`src/rtl/pc_fetch_ctrl.sv`:
```
// IF-stage fetch sequencer: drives the PC register, issues one imem request at a time and drops stale responses.
// Optional build macro PC_FETCH_ALIGN_CHECK_EN enables redirect-target alignment checking and clearing.
module pc_fetch_ctrl #(
  parameter int ADDR_WIDTH  = 64,
  parameter int INSTR_BYTES = 4
) (
  input  logic                  clk,
  input  logic                  reset,
  input  logic [ADDR_WIDTH-1:0] pc_reg,
  output logic [ADDR_WIDTH-1:0] pc_next,
  output logic                  pc_stall,
  output logic                  imem_req,
  output logic [ADDR_WIDTH-1:0] imem_addr,
  input  logic                  imem_gnt,
  input  logic                  imem_rvalid,
  input  logic                  pipe_stall,
  input  logic                  trap_valid,
  input  logic [ADDR_WIDTH-1:0] trap_target,
  input  logic                  br_valid,
  input  logic [ADDR_WIDTH-1:0] br_target,
  input  logic                  jmp_valid,
  input  logic [ADDR_WIDTH-1:0] jmp_target,
  output logic                  fetch_valid,
  output logic [ADDR_WIDTH-1:0] fetch_pc,
  output logic                  flush,
  output logic                  misalign_err
);

  localparam logic [ADDR_WIDTH-1:0] PC_INC = ADDR_WIDTH'(INSTR_BYTES);

  typedef enum logic [2:0] {BOOT, REQ, RESP, HOLD, DRAIN} state_t;

  state_t                  state_reg, state_next;
  logic [ADDR_WIDTH-1:0]   addr_reg, addr_next;
  logic                    stale_reg, stale_next;
  logic                    redirect;
  logic                    enter_req;
  logic [ADDR_WIDTH-1:0]   raw_target;
  logic [ADDR_WIDTH-1:0]   redir_target;

  always_comb begin
    redirect   = trap_valid | br_valid | jmp_valid;
    raw_target = trap_valid ? trap_target :
                 br_valid   ? br_target   : jmp_target;
  end

`ifdef PC_FETCH_ALIGN_CHECK_EN
  localparam logic [ADDR_WIDTH-1:0] ALIGN_MASK = ADDR_WIDTH'(INSTR_BYTES - 1);
  assign misalign_err = redirect & (|(raw_target & ALIGN_MASK));
  assign redir_target = raw_target & ~ALIGN_MASK;
`else
  assign misalign_err = 1'b0;
  assign redir_target = raw_target;
`endif

  always_comb begin
    state_next  = state_reg;
    addr_next   = addr_reg;
    stale_next  = stale_reg;
    pc_next     = '0;
    pc_stall    = 1'b1;
    imem_req    = 1'b0;
    fetch_valid = 1'b0;
    flush       = 1'b0;
    enter_req   = 1'b0;

    if (redirect) begin
      pc_next  = redir_target;
      pc_stall = 1'b0;
      flush    = 1'b1;
    end

    case (state_reg)
      BOOT: begin
        state_next = REQ;
        enter_req  = 1'b1;
      end
      REQ: begin
        imem_req = 1'b1;
        if (imem_gnt) begin
          state_next = (stale_reg || redirect) ? DRAIN : RESP;
          stale_next = 1'b0;
        end else if (redirect) begin
          stale_next = 1'b1;
        end
      end
      RESP: begin
        if (redirect) begin
          // A response arriving with the redirect is simply dropped; nothing left to drain.
          if (imem_rvalid) begin
            state_next = REQ;
            enter_req  = 1'b1;
          end else begin
            state_next = DRAIN;
          end
        end else if (imem_rvalid) begin
          fetch_valid = 1'b1;
          if (!pipe_stall) begin
            pc_stall   = 1'b0;
            pc_next    = pc_reg + PC_INC;
            state_next = REQ;
            enter_req  = 1'b1;
          end else begin
            state_next = HOLD;
          end
        end
      end
      HOLD: begin
        if (redirect) begin
          state_next = REQ;
          enter_req  = 1'b1;
        end else begin
          fetch_valid = 1'b1;
          if (!pipe_stall) begin
            pc_stall   = 1'b0;
            pc_next    = pc_reg + PC_INC;
            state_next = REQ;
            enter_req  = 1'b1;
          end
        end
      end
      DRAIN: begin
        if (imem_rvalid) begin
          state_next = REQ;
          enter_req  = 1'b1;
        end
      end
      default: state_next = BOOT;
    endcase

    // The PC register updates on the same edge, so latch the value it is about to hold.
    if (enter_req) begin
      addr_next = pc_stall ? pc_reg : pc_next;
    end
  end

  assign imem_addr = imem_req    ? addr_reg : '0;
  assign fetch_pc  = fetch_valid ? addr_reg : '0;

  always_ff @(posedge clk or negedge reset) begin
    if (!reset) begin
      state_reg <= BOOT;
      addr_reg  <= '0;
      stale_reg <= 1'b0;
    end else begin
      state_reg <= state_next;
      addr_reg  <= addr_next;
      stale_reg <= stale_next;
    end
  end

endmodule

```
`config.mk`:
```
export PLATFORM = ihp-sg13g2
export DESIGN_NAME = pc_fetch_ctrl
export DESIGN_NICKNAME = d
export VERILOG_FILES = /design/src/rtl/pc_fetch_ctrl.sv
export SDC_FILE = /design/constraint.sdc
export NUM_CORES = 1
export LEC_CHECK = 0
export BUFFER_PORTS_ARGS = -buffer_cell sg13g2_buf_2
export CORE_ASPECT_RATIO = 0.9
export CORE_MARGIN = 20
export CORE_UTILIZATION = 50
export CTS_CLUSTER_SIZE = 6
export DETAILED_ROUTE_END_ITERATION = 12
export PLACE_DENSITY_LB_ADDON = 0.25
export SLEW_MARGIN = 20
export SYNTH_ARGS = -nofsm -noshare
export SYNTH_HDL_FRONTEND = slang
export SYNTH_SLANG_ARGS = --single-unit
```
`constraint.sdc`:
```
create_clock -name clk -period 2.7 [get_ports clk]
set_input_delay 0.27 -clock clk [delete_from_list [all_inputs] [get_ports clk]]
set_output_delay 0.27 -clock clk [all_outputs]
set_load 0.01 [all_outputs]
```
; ---- Word level (Yosys, flattened, before mapping)
; Index checks and enable logic that the tools add are counted.
[op_classes]
addsub = 1
n_mul = 0
n_div = 0
order_cmp = 0
eq_ne = 8
n_shift = 0
n_mux = 39
n_bitwise = 2
n_reduce_logical = 5
[op_table]
columns = op, count
row1 = $mux 64, 10
row2 = $pmux 64 s2, 1
row3 = $add 64x3->64 const B, 1
row4 = $mux 3, 8
row5 = $mux 1, 15
row6 = $pmux 3 s5, 1
row7 = $eq 3x2->1 const B, 2
row8 = $ne 3x3->1 const B, 2
row9 = $ne 2x2->1 const B, 2
row10 = $pmux 1 s2, 2
row11 = $pmux 1 s4, 1
row12 = $reduce_and 4->1, 1
row13 = $eq 3x1->1 const B, 1
row14 = $eq 3x3->1 const B, 1
row15 = $logic_not 3->1, 1
row16 = $mux 2, 1
row17 = $or 1x1->1, 2
row18 = $reduce_and 2->1, 1
row19 = $reduce_bool 2->1, 1
row20 = $logic_or 1x1->1, 1
[totals]
register_bits = 68
latch_bits = 0
ram_bits = 0
romBits = 0
input_bits = 264
out_inout_bits = 197
word_cells = 58
n_memories = 0

; ---- Depth between registers and ports, before layout
; Gate-level depths: netlist of run 1.
[logic_depth]
word_depth = 8
mapped_depth = 11
mapped_depth_nobuf = 7

; ---- Least setup slack after synthesis of run 1
; OpenSTA, ideal clock, no wires.
[synth_path]
path_kind = input to output
startpoint = input pc_reg[18]
endpoint = output pc_next[58]
arrival_ns = 1.348
required_ns = 2.430
slack_ns = 1.082
cell_stages = 10
n_path_buf = 4
cell_sequence = buf_8 -> and4_1 -> buf_2 -> and4_1 -> buf_4 -> nand3_1 -> or4_1 -> buf_4 -> o21ai_1 -> nand2_1
[synth_via]
elab_chain_len = 5
word_cells_on_any_way = 6
cone_classes = 1 x add/sub / 5 x mux
[synth_lines]
columns = item, line
row1 = from (decl), 9  ; input logic [ADDR_WIDTH-1:0] pc_reg,
row2 = $add 64x3->64 *, "100, 116"
row3 = $mux 64 *, "98, 114"
row4 = $mux 64, 96  ; end else if (imem_rvalid) begin
row5 = $mux 64, 88  ; if (redirect) begin
row6 = $pmux 64 s2 *, 73  ; case (state_reg)
row7 = to (decl), 10  ; output logic [ADDR_WIDTH-1:0] pc_next,
; Mark *: on every way between the ends. The rest lies on a longest branch, timed or not.

; ---- Final worst setup path of run 1
[layout_path]
startpoint = register state_reg[2]
endpoint = output pc_next[18]
[layout_via]
elab_chain_len = 2
word_cells_on_any_way = 3
cone_classes = 2 x eq/ne / 1 x mux
[layout_lines]
columns = item, line
row1 = from (decl), 33  ; state_t state_reg, state_next;
row2 = from (signal assigned), 146  ; state_reg <= state_next;
row3 = $eq 3x2->1, 73
row4 = $pmux 64 s2 *, 73
; Marked as above.

==> flow_results.xml, run 1 <==
<?xml version="1.0" encoding="UTF-8"?>
<metrics>
  <group name="timing">
    <metric name="fmax" unit="GHz">0.4473</metric>
    <metric name="drv_fanout" unit="">1</metric>
    <metric name="max_slew.worst_pin.slew" unit="ps">474.7</metric>
    <metric name="min_period" unit="ps">2236</metric>
    <metric name="worst_setup_skew_after_layout" unit="ps">11.23</metric>
    <metric name="rsz0062_at_grt" unit="">no</metric>
    <metric name="min_period_over_period" unit="">0.8281</metric>
    <metric name="fin_setup_tns" unit="ps">0</metric>
    <metric name="worst_hold_margin" unit="ps">135.6</metric>
    <metric name="setup_viol" unit="">0</metric>
    <metric name="hold_violations" unit="">0</metric>
    <metric name="setup_slack" unit="ps">464.2</metric>
    <metric name="timing.slew.headroom" unit="">0.8107</metric>
    <metric name="slew_viol_final" unit="">0</metric>
  </group>
  <group name="logic_synthesis">
    <metric name="synth_largest_area_cell" unit="">dfrbpq_1</metric>
    <metric name="synth_mux_area_frac" unit="">0.01506</metric>
    <metric name="synthCells" unit="">1097</metric>
    <metric name="synth_sequential_area_ratio" unit="">0.2514</metric>
    <metric name="post_synth_and_or_nand_nor_area_fraction" unit="">0.3129</metric>
    <metric name="synth_top_cells_by_count" unit="">nor3_1 (104), a22oi_1 (99), a21oi_1 (88), inv_1 (83)</metric>
    <metric name="syn_nets" unit="">1361</metric>
    <metric name="combinational_family_with_the_most_area_after_synthesis" unit="">simple AND/OR/NAND/NOR gates</metric>
    <metric name="netlist-cell-type-count" unit="">34</metric>
    <metric name="post_synth.cell_area_avg" unit="um^2">12.08</metric>
    <metric name="synth_top_cell_area_share" unit="">0.2514</metric>
    <metric name="yosysMostFrequentCell" unit="">nor3_1</metric>
    <metric name="complex_gate_fraction_of_the_synthesized_area" unit="">0.2468</metric>
    <metric name="synth_top_cells_by_area" unit="">dfrbpq_1 (25%), a22oi_1 (8.1%), nor3_1 (7.1%), a21oi_1 (6.0%), and2_1 (4.7%)</metric>
    <metric name="netlist_area_before_placement" unit="um^2">13250</metric>
    <metric name="ys_ff_latch" unit="">68</metric>
    <metric name="synth-xor-area-share" unit="">0.04711</metric>
    <metric name="ys_warn_count" unit="">1</metric>
    <metric name="synth_flop_cell" unit="">dfrbpq_1</metric>
  </group>
  <group name="critical_path">
    <metric name="worstRegToRegCells" unit="">9</metric>
    <metric name="criticalPathCategory" unit="">reg -&gt; out</metric>
    <metric name="critPathLaunchType" unit="">flip-flop</metric>
    <metric name="r2r_start" unit="">state_reg[2]</metric>
    <metric name="rrSetupSlack" unit="ps">890</metric>
    <metric name="regToRegEndpoint" unit="">addr_reg[2]</metric>
    <metric name="critPathArrivalTime" unit="ps">1970</metric>
    <metric name="cp-end-kind" unit="">output pin</metric>
    <metric name="worstPathRequired" unit="ps">2430</metric>
    <metric name="worstPathMaxFanout" unit="">8</metric>
  </group>
  <group name="worst_hold_path">
    <metric name="worst_hold_path_endpoint" unit="">stale_reg</metric>
    <metric name="worst_hold_start" unit="">imem_gnt</metric>
    <metric name="hold_path_class" unit="">in -&gt; reg</metric>
    <metric name="worstHoldPathCells" unit="">2</metric>
  </group>
  <group name="drt">
    <metric name="totalWireLength" unit="um">51810</metric>
    <metric name="num_vias" unit="">10210</metric>
    <metric name="routed_via_density" unit="">6.370</metric>
    <metric name="drtPass1Iterations" unit="">5</metric>
    <metric name="drt-initial-drc-count" unit="">658</metric>
    <metric name="drc" unit="">0</metric>
    <metric name="drtAntennaViolNets" unit="">0</metric>
    <metric name="wl_per_cell" unit="um">32.32</metric>
  </group>
  <group name="floorplanning">
    <metric name="placeableCoreArea" unit="um^2">25910</metric>
    <metric name="floorplan.rows" unit="">40</metric>
    <metric name="start_util" unit="">0.5115</metric>
    <metric name="die_x" unit="um">211.6</metric>
    <metric name="top_level_ports" unit="">461</metric>
    <metric name="tapCellCount" unit="">0</metric>
    <metric name="floorplan_die_area" unit="um^2">41150</metric>
    <metric name="die_h" unit="um">194.5</metric>
  </group>
  <group name="clocking">
    <metric name="clockRootBuffer" unit="">buf_8</metric>
    <metric name="clock_path_buffers" unit="">2</metric>
    <metric name="tritoncts" unit="">done</metric>
    <metric name="clk_latency" unit="ps">300</metric>
    <metric name="cts_resized" unit="">0</metric>
    <metric name="clkSlewWorstSetupHoldPaths" unit="ps">30</metric>
    <metric name="tritoncts_num_sinks" unit="">68</metric>
    <metric name="cts_setup_buffers" unit="">0</metric>
    <metric name="ctsHoldBuffers" unit="">0</metric>
    <metric name="number_of_cts_inserted_buffers" unit="">17</metric>
    <metric name="cts_htree_levels" unit="">4</metric>
  </group>
  <group name="run_status">
    <metric name="failed_checks" unit="">fanout limit</metric>
    <metric name="outcome" unit="">finished with violations</metric>
  </group>
  <group name="power_and_ir_drop">
    <metric name="power.share.switching" unit="">0.3373</metric>
    <metric name="irDropWorstVdd" unit="uV">6127</metric>
    <metric name="pwr-share-comb" unit="">0.412</metric>
    <metric name="clockPowerShare" unit="">0.217</metric>
    <metric name="seq_power_share" unit="">0.370</metric>
    <metric name="power.internal" unit="mW">3.907</metric>
    <metric name="power_density" unit="nW/um^2">325.2</metric>
    <metric name="power.static_leakage" unit="nW">596.3</metric>
    <metric name="p_switching" unit="mW">1.988</metric>
  </group>
  <group name="placement">
    <metric name="final_weighted_congestion_in_routability_driven_placement" unit="">0.6763</metric>
    <metric name="dp.final_hpwl" unit="um">44650</metric>
    <metric name="post_place_setup_slack" unit="ps">547.6</metric>
    <metric name="buffer_ports.inserted" unit="">459</metric>
  </group>
  <group name="global_route">
    <metric name="number_of_antenna_violations_at_the_first_check_in_global_routing" unit="">0</metric>
    <metric name="total_overflow_reported_by_the_global_router" unit="">0</metric>
    <metric name="vias_in_the_first_global_route" unit="">9890</metric>
    <metric name="grt_max_degree" unit="">17</metric>
    <metric name="groute.usage.overall" unit="">0.1613</metric>
    <metric name="grt_first_pass_wirelength" unit="um">74640</metric>
  </group>
  <group name="finish">
    <metric name="finalNetCount" unit="">1857</metric>
    <metric name="share_of_final_layout_standard_cells_stronger_than_drive_strength_1" unit="">0.3088</metric>
    <metric name="finalCoreUtilization" unit="">0.6998</metric>
    <metric name="filler_cell_count" unit="">1390</metric>
    <metric name="largest_register_ff_count" unit="">64</metric>
    <metric name="antenna-diode-count" unit="">0</metric>
    <metric name="layout-area-overhead-vs-synth" unit="%">36.82</metric>
  </group>
  <group name="run">
    <metric name="maxCapViolations" unit="">0</metric>
  </group>
</metrics>
-- cell type report --
| cell class | count | area, um^2 | share of cell area |
|---|---|---|---|
| Timing Repair Buffer | 608 | 5276 | 0.2910 |
| Sequential cell | 68 | 3331 | 0.1837 |
| Tie cell | 1 | 7.258 | 0.0004003 |
| Multi-Input combinational cell | 813 | 8243 | 0.4546 |
| Clock inverter | 12 | 65.32 | 0.003603 |
| Inverter | 84 | 459.0 | 0.02532 |
| Clock buffer | 17 | 749.3 | 0.04133 |
-- routing by layer --
| metal | track usage | wire length, um |
|---|---|---|
| Metal4 | 0.002445 | 2842 |
| Metal3 | 0.2679 | 24200 |
| Metal2 | 0.3873 | 24710 |
| Metal5 | 0 | 55 |
-- worst max path at each step --
stage	to	start	slack (ps)
floorplan	pc_next[58]	pc_reg[18]	1080
global placement	pc_next[20]	pc_reg[3]	600
detailed placement	pc_next[18]	trap_valid	550
CTS	pc_next[18]	state_reg[2]	480
global route	pc_next[18]	state_reg[2]	300
finish	pc_next[18]	state_reg[2]	460
-- power groups by stage --
| stage | clock [mW] | combinational (mW) | sequential [mW] |
|---|---|---|---|
| after detailed placement | 0 | 2.39 | 2.19 |
| after CTS | 1.29 | 2.40 | 2.18 |
| after floorplan | 0 | 1.36 | 2.14 |
| after global routing | 1.33 | 2.64 | 2.22 |
| after global placement | 0 | 2.33 | 2.18 |
| final | 1.28 | 2.43 | 2.18 |
-- critical path: stages (launching register included) --
cell and delay (ps):
dfrbpq_1 200, buf_1 140, nand2b_1 190, nor4_2 420, buf_4 250, buf_1 170, a221oi_1 150, inv_1 50
buf_2 100
-- stage by stage --
step	power, mW	cell area (um^2)	std cells
floorplan	3.497	13250	1097
global placement	4.517	17320	1574
detailed placement	4.574	17320	1574
CTS	5.872	18130	1603
global route	6.198	18130	1603
finish	5.895	18130	1603
-- kinds of logic after synthesis --
group / count (synthesis)
buffers and inverters: 215
DFF: 68
muxes: 11
AOI/OAI and AO/OA: 304
other: 1
xor gates and xnor gates: 43
and+or+nand+nor: 455
-- cells in the final DEF, fill, tap and decap left out, types with 2 or more instances in the layout --
| cell type | count |
|---|---|
| buf_2 | 468 |
| buf_1 | 138 |
| nor3_1 | 104 |
| a22oi_1 | 99 |
| inv_1 | 95 |
| a21oi_1 | 88 |
| nand2_1 | 81 |
| and2_1 | 68 |
| dfrbpq_1 | 68 |
| nor2_1 | 58 |
| o21ai_1 | 45 |
| a221oi_1 | 41 |
| nand3_1 | 33 |
| a21o_1 | 31 |
| nand4_1 | 29 |
| xnor2_1 | 29 |
| nand2b_1 | 20 |
| buf_16 | 16 |
| and3_1 | 14 |
| xor2_1 | 14 |
| nor4_1 | 11 |
| mux2_1 | 11 |
| and4_1 | 10 |
| or3_1 | 8 |
| nor2b_1 | 5 |
| nor2_2 | 3 |
| or2_1 | 3 |
| nor4_2 | 2 |
| nor3_2 | 2 |
| or4_1 | 2 |
| nand3b_1 | 2 |
| buf_4 | 2 |
Power figures use the tool's default switching activity.
==> run 2, diff against run 1 <==
--- a/config.mk
+++ b/config.mk
@@ -5,10 +5,11 @@
 export SDC_FILE = /design/constraint.sdc
 export NUM_CORES = 1
 export LEC_CHECK = 0
+export ABC_AREA = 1
 export BUFFER_PORTS_ARGS = -buffer_cell sg13g2_buf_2
 export CORE_ASPECT_RATIO = 0.9
 export CORE_MARGIN = 20
-export CORE_UTILIZATION = 50
+export CORE_UTILIZATION = 48
 export CTS_CLUSTER_SIZE = 6
 export DETAILED_ROUTE_END_ITERATION = 12
 export PLACE_DENSITY_LB_ADDON = 0.25
==> constraint.sdc (replaced) <==
create_clock -name clk -period 2.35 [get_ports clk]
set_input_delay 0.235 -clock clk [delete_from_list [all_inputs] [get_ports clk]]
set_output_delay 0.235 -clock clk [all_outputs]
set_load 0.01 [all_outputs]
==> flow_results.xml, run 2 <==
<?xml version="1.0" encoding="UTF-8"?>
<metrics>
  <group name="logic_synthesis">
    <metric name="post_synth.cell_area_avg" unit="um^2">10.87</metric>
    <metric name="synth_flop_cell" unit="">dfrbpq_1</metric>
    <metric name="ys_ff_latch" unit="">68</metric>
    <metric name="netlist_area_before_placement" unit="um^2">12540</metric>
    <metric name="synth_top_cells_by_count" unit="">nor2_1 (181), inv_1 (160), o21ai_1 (154), a21oi_1 (145), nand2b_1 (104)</metric>
    <metric name="synth_top_cells_by_area" unit="">dfrbpq_1 (27%), o21ai_1 (11%), a21oi_1 (10%), nor2_1 (10%), nand2b_1 (7.5%)</metric>
    <metric name="synth_mux_area_frac" unit="">0.007235</metric>
    <metric name="synth_sequential_area_ratio" unit="">0.2657</metric>
    <metric name="yosysMostFrequentCell" unit="">nor2_1</metric>
    <metric name="syn_nets" unit="">1418</metric>
    <metric name="synth_top_cell_area_share" unit="">0.2657</metric>
    <metric name="post_synth_and_or_nand_nor_area_fraction" unit="">0.3011</metric>
    <metric name="complex_gate_fraction_of_the_synthesized_area" unit="">0.3012</metric>
    <metric name="synthCells" unit="">1154</metric>
    <metric name="combinational_family_with_the_most_area_after_synthesis" unit="">compound AO/OA/AOI/OAI gates</metric>
    <metric name="netlist-cell-type-count" unit="">29</metric>
    <metric name="synth-xor-area-share" unit="">0.004630</metric>
    <metric name="ys_warn_count" unit="">1</metric>
    <metric name="synth_largest_area_cell" unit="">dfrbpq_1</metric>
  </group>
  <group name="drt">
    <metric name="drt-initial-drc-count" unit="">1131</metric>
    <metric name="drc" unit="">0</metric>
    <metric name="totalWireLength" unit="um">57310</metric>
    <metric name="num_vias" unit="">11590</metric>
    <metric name="drtAntennaViolNets" unit="">0</metric>
    <metric name="drtPass1Iterations" unit="">5</metric>
    <metric name="routed_via_density" unit="">6.221</metric>
    <metric name="wl_per_cell" unit="um">30.76</metric>
  </group>
  <group name="run_status">
    <metric name="outcome" unit="">finished with violations</metric>
    <metric name="failed_checks" unit="">fanout limit, setup timing</metric>
  </group>
  <group name="critical_path">
    <metric name="worst_path_max_delay_cell" unit="">nand4_1</metric>
    <metric name="critPathLaunchType" unit="">input pin</metric>
    <metric name="timing.critical_path.from" unit="">pc_reg[2]</metric>
    <metric name="worstPathMaxFanout" unit="">4</metric>
    <metric name="r2r_start" unit="">state_reg[2]</metric>
    <metric name="timing.critical_path.buf_inv" unit="">7</metric>
    <metric name="critPathArrivalTime" unit="ps">3160</metric>
    <metric name="critPathMostFrequentCell" unit="">nor3_2</metric>
    <metric name="criticalPathCategory" unit="">in -&gt; out</metric>
    <metric name="worstPathRequired" unit="ps">2120</metric>
    <metric name="worst_path_dominant_cell_family" unit="">simple AND/OR/NAND/NOR gates</metric>
    <metric name="worst_path_max_stage_delay" unit="ps">200</metric>
    <metric name="cp-end-kind" unit="">output pin</metric>
  </group>
  <group name="finish">
    <metric name="largest_register_ff_count" unit="">64</metric>
    <metric name="antenna-diode-count" unit="">0</metric>
    <metric name="fin_cells" unit="">1863</metric>
    <metric name="share_of_final_layout_standard_cells_stronger_than_drive_strength_1" unit="">0.3323</metric>
    <metric name="most_frequent_cells_in_the_layout" unit="">buf_2 (482), buf_1 (263), nor2_1 (160)</metric>
    <metric name="finalCoreUtilization" unit="">0.7907</metric>
    <metric name="final_cell_area" unit="um^2">19810</metric>
    <metric name="finalNetCount" unit="">2117</metric>
    <metric name="layout-area-overhead-vs-synth" unit="%">57.95</metric>
    <metric name="final_common_cell" unit="">buf_2</metric>
  </group>
  <group name="floorplanning">
    <metric name="start_util" unit="">0.5006</metric>
    <metric name="die_x" unit="um">210.4</metric>
    <metric name="tapCellCount" unit="">0</metric>
    <metric name="floorplan.rows" unit="">39</metric>
    <metric name="top_level_ports" unit="">461</metric>
    <metric name="placeableCoreArea" unit="um^2">25050</metric>
    <metric name="die_h" unit="um">193.3</metric>
    <metric name="floorplan_die_area" unit="um^2">40670</metric>
  </group>
  <group name="timing">
    <metric name="setup_slack" unit="ps">-1046</metric>
    <metric name="worst_setup_skew_after_layout" unit="ps">9.052</metric>
    <metric name="max_slew.worst_pin.slew" unit="ps">580.8</metric>
    <metric name="slew_viol_final" unit="">0</metric>
    <metric name="drv_fanout" unit="">1</metric>
    <metric name="setup_viol" unit="">82</metric>
    <metric name="min_period" unit="ps">3396</metric>
    <metric name="hold_violations" unit="">0</metric>
    <metric name="fmax" unit="GHz">0.2945</metric>
    <metric name="rsz0062_at_grt" unit="">yes</metric>
    <metric name="min_period_over_period" unit="">1.445</metric>
    <metric name="timing.slew.headroom" unit="">0.7684</metric>
  </group>
  <group name="clocking">
    <metric name="number_of_cts_inserted_buffers" unit="">17</metric>
    <metric name="cts_htree_levels" unit="">4</metric>
    <metric name="clk_latency" unit="ps">300</metric>
    <metric name="clock_path_buffers" unit="">2</metric>
    <metric name="tritoncts" unit="">done</metric>
    <metric name="tritoncts_num_sinks" unit="">68</metric>
    <metric name="clkSlewWorstSetupHoldPaths" unit="ps">30</metric>
    <metric name="clockRootBuffer" unit="">buf_8</metric>
  </group>
  <group name="power_and_ir_drop">
    <metric name="power.static_leakage" unit="nW">487.5</metric>
    <metric name="power_density" unit="nW/um^2">347.4</metric>
    <metric name="irDropWorstVdd" unit="uV">8928</metric>
  </group>
  <group name="global_route">
    <metric name="grt_max_degree" unit="">17</metric>
    <metric name="number_of_antenna_violations_at_the_first_check_in_global_routing" unit="">0</metric>
    <metric name="groute.usage.overall" unit="">0.1818</metric>
    <metric name="vias_in_the_first_global_route" unit="">11120</metric>
    <metric name="grt_first_pass_wirelength" unit="um">82580</metric>
    <metric name="total_overflow_reported_by_the_global_router" unit="">0</metric>
  </group>
  <group name="run">
    <metric name="maxCapViolations" unit="">0</metric>
  </group>
  <group name="placement">
    <metric name="final_weighted_congestion_in_routability_driven_placement" unit="">0.6499</metric>
    <metric name="cell_count_after_placement" unit="">1745</metric>
    <metric name="placed_cell_area" unit="um^2">17740</metric>
    <metric name="buffer_ports.inserted" unit="">459</metric>
    <metric name="dp.final_hpwl" unit="um">43890</metric>
  </group>
  <group name="worst_hold_path">
    <metric name="hold_path_class" unit="">in -&gt; reg</metric>
    <metric name="worst_hold_start" unit="">pc_reg[1]</metric>
  </group>
</metrics>
run 2: changes by cell type in the layout (fill, tap and decap cells not counted), moves of 22 or more:
cell | before | now
buf_1 | 138 | 263
nor3_1 | 104 | 14
and2_1 | 68 | 3
inv_1 | 95 | 156
nand2b_1 | 20 | 104
nand2_2 | 0 | 22
nor2_1 | 58 | 160
a22oi_1 | 99 | 8
xnor2_1 | 29 | 4
nand2_1 | 81 | 55
a21oi_1 | 88 | 126
o21ai_1 | 45 | 154
run 2: timing repair:
| item | in CTS | in global routing |
|---|---|---|
| setup buffers | 157 | 55 |
| hold buffers | 0 | 0 |
| setup endpoints to repair | 69 | 105 |
| resized for setup | 84 | 39 |
| pin swaps | 25 | 36 |
run 2: per-stage QoR:
step           setup slack [ps]  hold WS [ps]  setup TNS [ps]  total power [mW]
4_1_cts                  -634.9         144.9          -26940             6.774
6_report                  -1046         171.1          -50480             6.881
2_1_floorplan            -560.6         268.7          -18540             3.870
3_5_place_dp             -703.6         293.1          -34520             5.168
5_1_grt                   -1175         146.5          -58270             7.222
3_3_place_gp             -564.8         284.5          -24410             5.093
run 2: path summary, 6_finish.rpt:
path	end	slack, ps	cells after the start
min in group asynchronous	stale_reg	190	1
hold / removal	addr_reg[1]	170	3
setup reg to reg	addr_reg[13]	220	7
max in group asynchronous	addr_reg[19]	1490	4
setup / recovery	pc_next[62]	-1050	26
hold reg to reg	stale_reg	310	2
run 2: worst register-to-register path, stage by stage, from the launching register on:
cell	delay, ps
dfrbpq_1	240
inv_1	70
o21ai_1	460
nand2_1	370
inv_1	340
buf_1	220
buf_1	200
a21oi_1	110
run 2: report_power, final:
part           switching, mW  internal [mW]
logic                   1.86           1.11
registers              0.103           2.32
clock network          0.455           1.03
run 2: logic make-up after synthesis:
logic type      Yosys count
xor+xnor                  4
simple gates            455
flops                    68
buf+inv                 244
other cells               1
compound gates          377
mux                       5
run 2: cell type report:
class | instances | area (um^2)
multi-input combinational | 841 | 8031
timing repair buffer | 764 | 6715
fill | 1143 | 5244
sequential | 68 | 3331
inverter | 160 | 907.2
clock buffer | 17 | 749.3
clock inverter | 12 | 65.32
tie | 1 | 7.258
run 2: metal layers:
layer,vias up,wire length [um],global-route usage
Metal1,5305,-,-
Metal2,5362,27220,0.4627
Metal3,889,23510,0.2652
Metal4,33,6264,0.02894
Metal5,-,312,0
==> run 3, diff against run 2 <==
--- a/config.mk
+++ b/config.mk
@@ -13,6 +13,7 @@
 export CTS_CLUSTER_SIZE = 6
 export DETAILED_ROUTE_END_ITERATION = 12
 export PLACE_DENSITY_LB_ADDON = 0.25
+export REMOVE_ABC_BUFFERS = 1
 export SLEW_MARGIN = 20
 export SYNTH_ARGS = -nofsm -noshare
 export SYNTH_HDL_FRONTEND = slang
==> flow_results.xml, run 3 (synthesized netlist as in run 2, its figures left out) <==
<?xml version="1.0" encoding="UTF-8"?>
<metrics>
  <group name="finish">
    <metric name="largest_register_ff_count" unit="">64</metric>
    <metric name="finalNetCount" unit="">2106</metric>
    <metric name="antenna-diode-count" unit="">0</metric>
    <metric name="fin_cells" unit="">1852</metric>
    <metric name="filler_cell_count" unit="">1172</metric>
    <metric name="final_common_cell" unit="">buf_2</metric>
    <metric name="most_frequent_cells_in_the_layout" unit="">buf_2 (488), buf_1 (247), nor2_1 (159)</metric>
    <metric name="final_cell_area" unit="um^2">19690</metric>
    <metric name="share_of_final_layout_standard_cells_stronger_than_drive_strength_1" unit="">0.3348</metric>
    <metric name="layout-area-overhead-vs-synth" unit="%">57.05</metric>
  </group>
  <group name="placement">
    <metric name="dp.final_hpwl" unit="um">43400</metric>
    <metric name="post_place_setup_slack" unit="ps">-799.2</metric>
    <metric name="cell_count_after_placement" unit="">1755</metric>
    <metric name="placed_cell_area" unit="um^2">17800</metric>
    <metric name="buffer_ports.inserted" unit="">459</metric>
    <metric name="final_weighted_congestion_in_routability_driven_placement" unit="">0.6484</metric>
  </group>
  <group name="timing">
    <metric name="hold_violations" unit="">0</metric>
    <metric name="worst_hold_margin" unit="ps">169.1</metric>
    <metric name="timing.slew.headroom" unit="">0.8747</metric>
    <metric name="slew_viol_final" unit="">0</metric>
    <metric name="worst_setup_skew_after_layout" unit="ps">2.543</metric>
    <metric name="min_period_over_period" unit="">1.356</metric>
    <metric name="fmax" unit="GHz">0.3139</metric>
    <metric name="rsz0062_at_grt" unit="">yes</metric>
    <metric name="max_slew.worst_pin.slew" unit="ps">314.3</metric>
    <metric name="setup_viol" unit="">75</metric>
    <metric name="min_period" unit="ps">3185</metric>
    <metric name="drv_fanout" unit="">1</metric>
    <metric name="setup_slack" unit="ps">-835.4</metric>
  </group>
  <group name="global_route">
    <metric name="grt_first_pass_wirelength" unit="um">76830</metric>
    <metric name="total_overflow_reported_by_the_global_router" unit="">0</metric>
    <metric name="number_of_antenna_violations_at_the_first_check_in_global_routing" unit="">0</metric>
    <metric name="vias_in_the_first_global_route" unit="">10380</metric>
    <metric name="grt_max_degree" unit="">17</metric>
    <metric name="groute.usage.overall" unit="">0.1670</metric>
  </group>
  <group name="critical_path">
    <metric name="timing.critical_path.buf_inv" unit="">9</metric>
    <metric name="worst_path_max_delay_cell" unit="">nor3_2</metric>
    <metric name="worst_path_max_stage_delay" unit="ps">170</metric>
    <metric name="critPathLaunchType" unit="">input pin</metric>
    <metric name="criticalPathCategory" unit="">in -&gt; out</metric>
    <metric name="worstRegToRegCells" unit="">14</metric>
    <metric name="regToRegEndpoint" unit="">addr_reg[51]</metric>
    <metric name="worstPathRequired" unit="ps">2120</metric>
    <metric name="r2r_start" unit="">state_reg[1]</metric>
    <metric name="rrSetupSlack" unit="ps">490</metric>
    <metric name="worstPathMaxFanout" unit="">4</metric>
    <metric name="worst_path_dominant_cell_family" unit="">simple AND/OR/NAND/NOR gates</metric>
    <metric name="cp-end-kind" unit="">output pin</metric>
    <metric name="critPathArrivalTime" unit="ps">2950</metric>
    <metric name="critPathMostFrequentCell" unit="">nor3_2</metric>
  </group>
  <group name="clocking">
    <metric name="clk_latency" unit="ps">290</metric>
    <metric name="cts_htree_levels" unit="">4</metric>
    <metric name="tritoncts_num_sinks" unit="">68</metric>
    <metric name="clkSlewWorstSetupHoldPaths" unit="ps">30</metric>
    <metric name="clockRootBuffer" unit="">buf_8</metric>
    <metric name="number_of_cts_inserted_buffers" unit="">17</metric>
    <metric name="tritoncts" unit="">done</metric>
    <metric name="clock_path_buffers" unit="">2</metric>
  </group>
  <group name="worst_hold_path">
    <metric name="worstHoldPathCells" unit="">3</metric>
    <metric name="hold_path_class" unit="">in -&gt; reg</metric>
    <metric name="worst_hold_path_endpoint" unit="">addr_reg[19]</metric>
    <metric name="worst_hold_start" unit="">pc_reg[19]</metric>
  </group>
  <group name="floorplanning">
    <metric name="tapCellCount" unit="">0</metric>
    <metric name="start_util" unit="">0.5006</metric>
    <metric name="floorplan.rows" unit="">39</metric>
    <metric name="placeableCoreArea" unit="um^2">25050</metric>
    <metric name="floorplan_die_area" unit="um^2">40670</metric>
    <metric name="die_x" unit="um">210.4</metric>
    <metric name="top_level_ports" unit="">461</metric>
    <metric name="die_h" unit="um">193.3</metric>
  </group>
  <group name="drt">
    <metric name="wl_per_cell" unit="um">28.71</metric>
    <metric name="drtAntennaViolNets" unit="">0</metric>
    <metric name="num_vias" unit="">10920</metric>
    <metric name="totalWireLength" unit="um">53170</metric>
    <metric name="drt-initial-drc-count" unit="">881</metric>
    <metric name="routed_via_density" unit="">5.896</metric>
    <metric name="drtPass1Iterations" unit="">5</metric>
    <metric name="drc" unit="">0</metric>
  </group>
  <group name="power_and_ir_drop">
    <metric name="power.share.switching" unit="">0.3470</metric>
    <metric name="pwr-share-comb" unit="">0.431</metric>
    <metric name="seq_power_share" unit="">0.353</metric>
    <metric name="power.static_leakage" unit="nW">484.6</metric>
    <metric name="irDropWorstVdd" unit="uV">7193</metric>
    <metric name="power_density" unit="nW/um^2">347.3</metric>
    <metric name="power.internal" unit="mW">4.466</metric>
    <metric name="p_switching" unit="mW">2.373</metric>
    <metric name="clockPowerShare" unit="">0.216</metric>
  </group>
  <group name="run_status">
    <metric name="failed_checks" unit="">fanout limit, setup timing</metric>
    <metric name="outcome" unit="">finished with violations</metric>
  </group>
  <group name="run">
    <metric name="maxCapViolations" unit="">0</metric>
  </group>
</metrics>
run 3: changes by cell type in the layout (fill, tap and decap cells not counted), sizes merged:
| cell | change |
|---|---|
| buf | -11 |
run 3: layout make-up:
type                    count  area, um^2  share of cell area
clock inverters            12       65.32            0.003317
repair buffers            753        6621              0.3362
flip-flops and latches     68        3331              0.1692
inverters                 160       912.6             0.04634
clock buffers              17       749.3             0.03805
tie cells                   1       7.258           0.0003685
multi-input cells         841        8007              0.4066
run 3: worst max-delay path by stage:
stage / depth (start not counted) / startpoint / endpoint
floorplan: 8 / br_valid / addr_reg[49]
global placement: 24 / pc_reg[3] / pc_next[50]
detailed placement: 24 / pc_reg[4] / pc_next[50]
CTS: 27 / pc_reg[3] / pc_next[63]
global route: 25 / pc_reg[3] / pc_next[61]
finish: 25 / pc_reg[3] / pc_next[61]
run 3: layer usage:
| metal | global-route usage | vias to the layer above | routed length, um |
|---|---|---|---|
| Metal5 | 0 | - | 51 |
| Metal4 | 0.01068 | 4 | 3877 |
| Metal1 | - | 5278 | - |
| Metal3 | 0.2609 | 596 | 23430 |
| Metal2 | 0.4175 | 5041 | 25810 |
run 3: what timing repair did:
action,CTS,global route
resized for setup,70,59
hold buffers,0,0
endpoints found under the hold margin,0,0
setup buffers,97,66
endpoints found under the setup margin,78,102
pin swaps,18,36
run 3: power by group through the flow:
| stage | combinational, mW | sequential, mW | clock (mW) |
|---|---|---|---|
| 3_5_place_dp | 2.78 | 2.42 | 0 |
| 6_report | 2.95 | 2.41 | 1.48 |
| 4_1_cts | 2.86 | 2.41 | 1.49 |
| 5_1_grt | 3.21 | 2.44 | 1.55 |
| 2_1_floorplan | 1.43 | 2.40 | 0 |
| 3_3_place_gp | 2.71 | 2.41 | 0 |
run 3: worst register-to-register path, delay by kind of cell (launching register included):
kind	cells	stage delay, ps
compound gates	5	390
flops	1	190
simple gates	3	390
buf+inv	6	760
run 3: stage by stage:
stage                     utilization  TNS (ps)  power [mW]
final                          0.7862    -32980       6.840
after global routing           0.7862    -48590       7.191
after CTS                      0.7828    -25780       6.757
after detailed placement       0.7106    -35230       5.204
after global placement         0.7106    -30790       5.123
after floorplan                     -   -396020       3.825
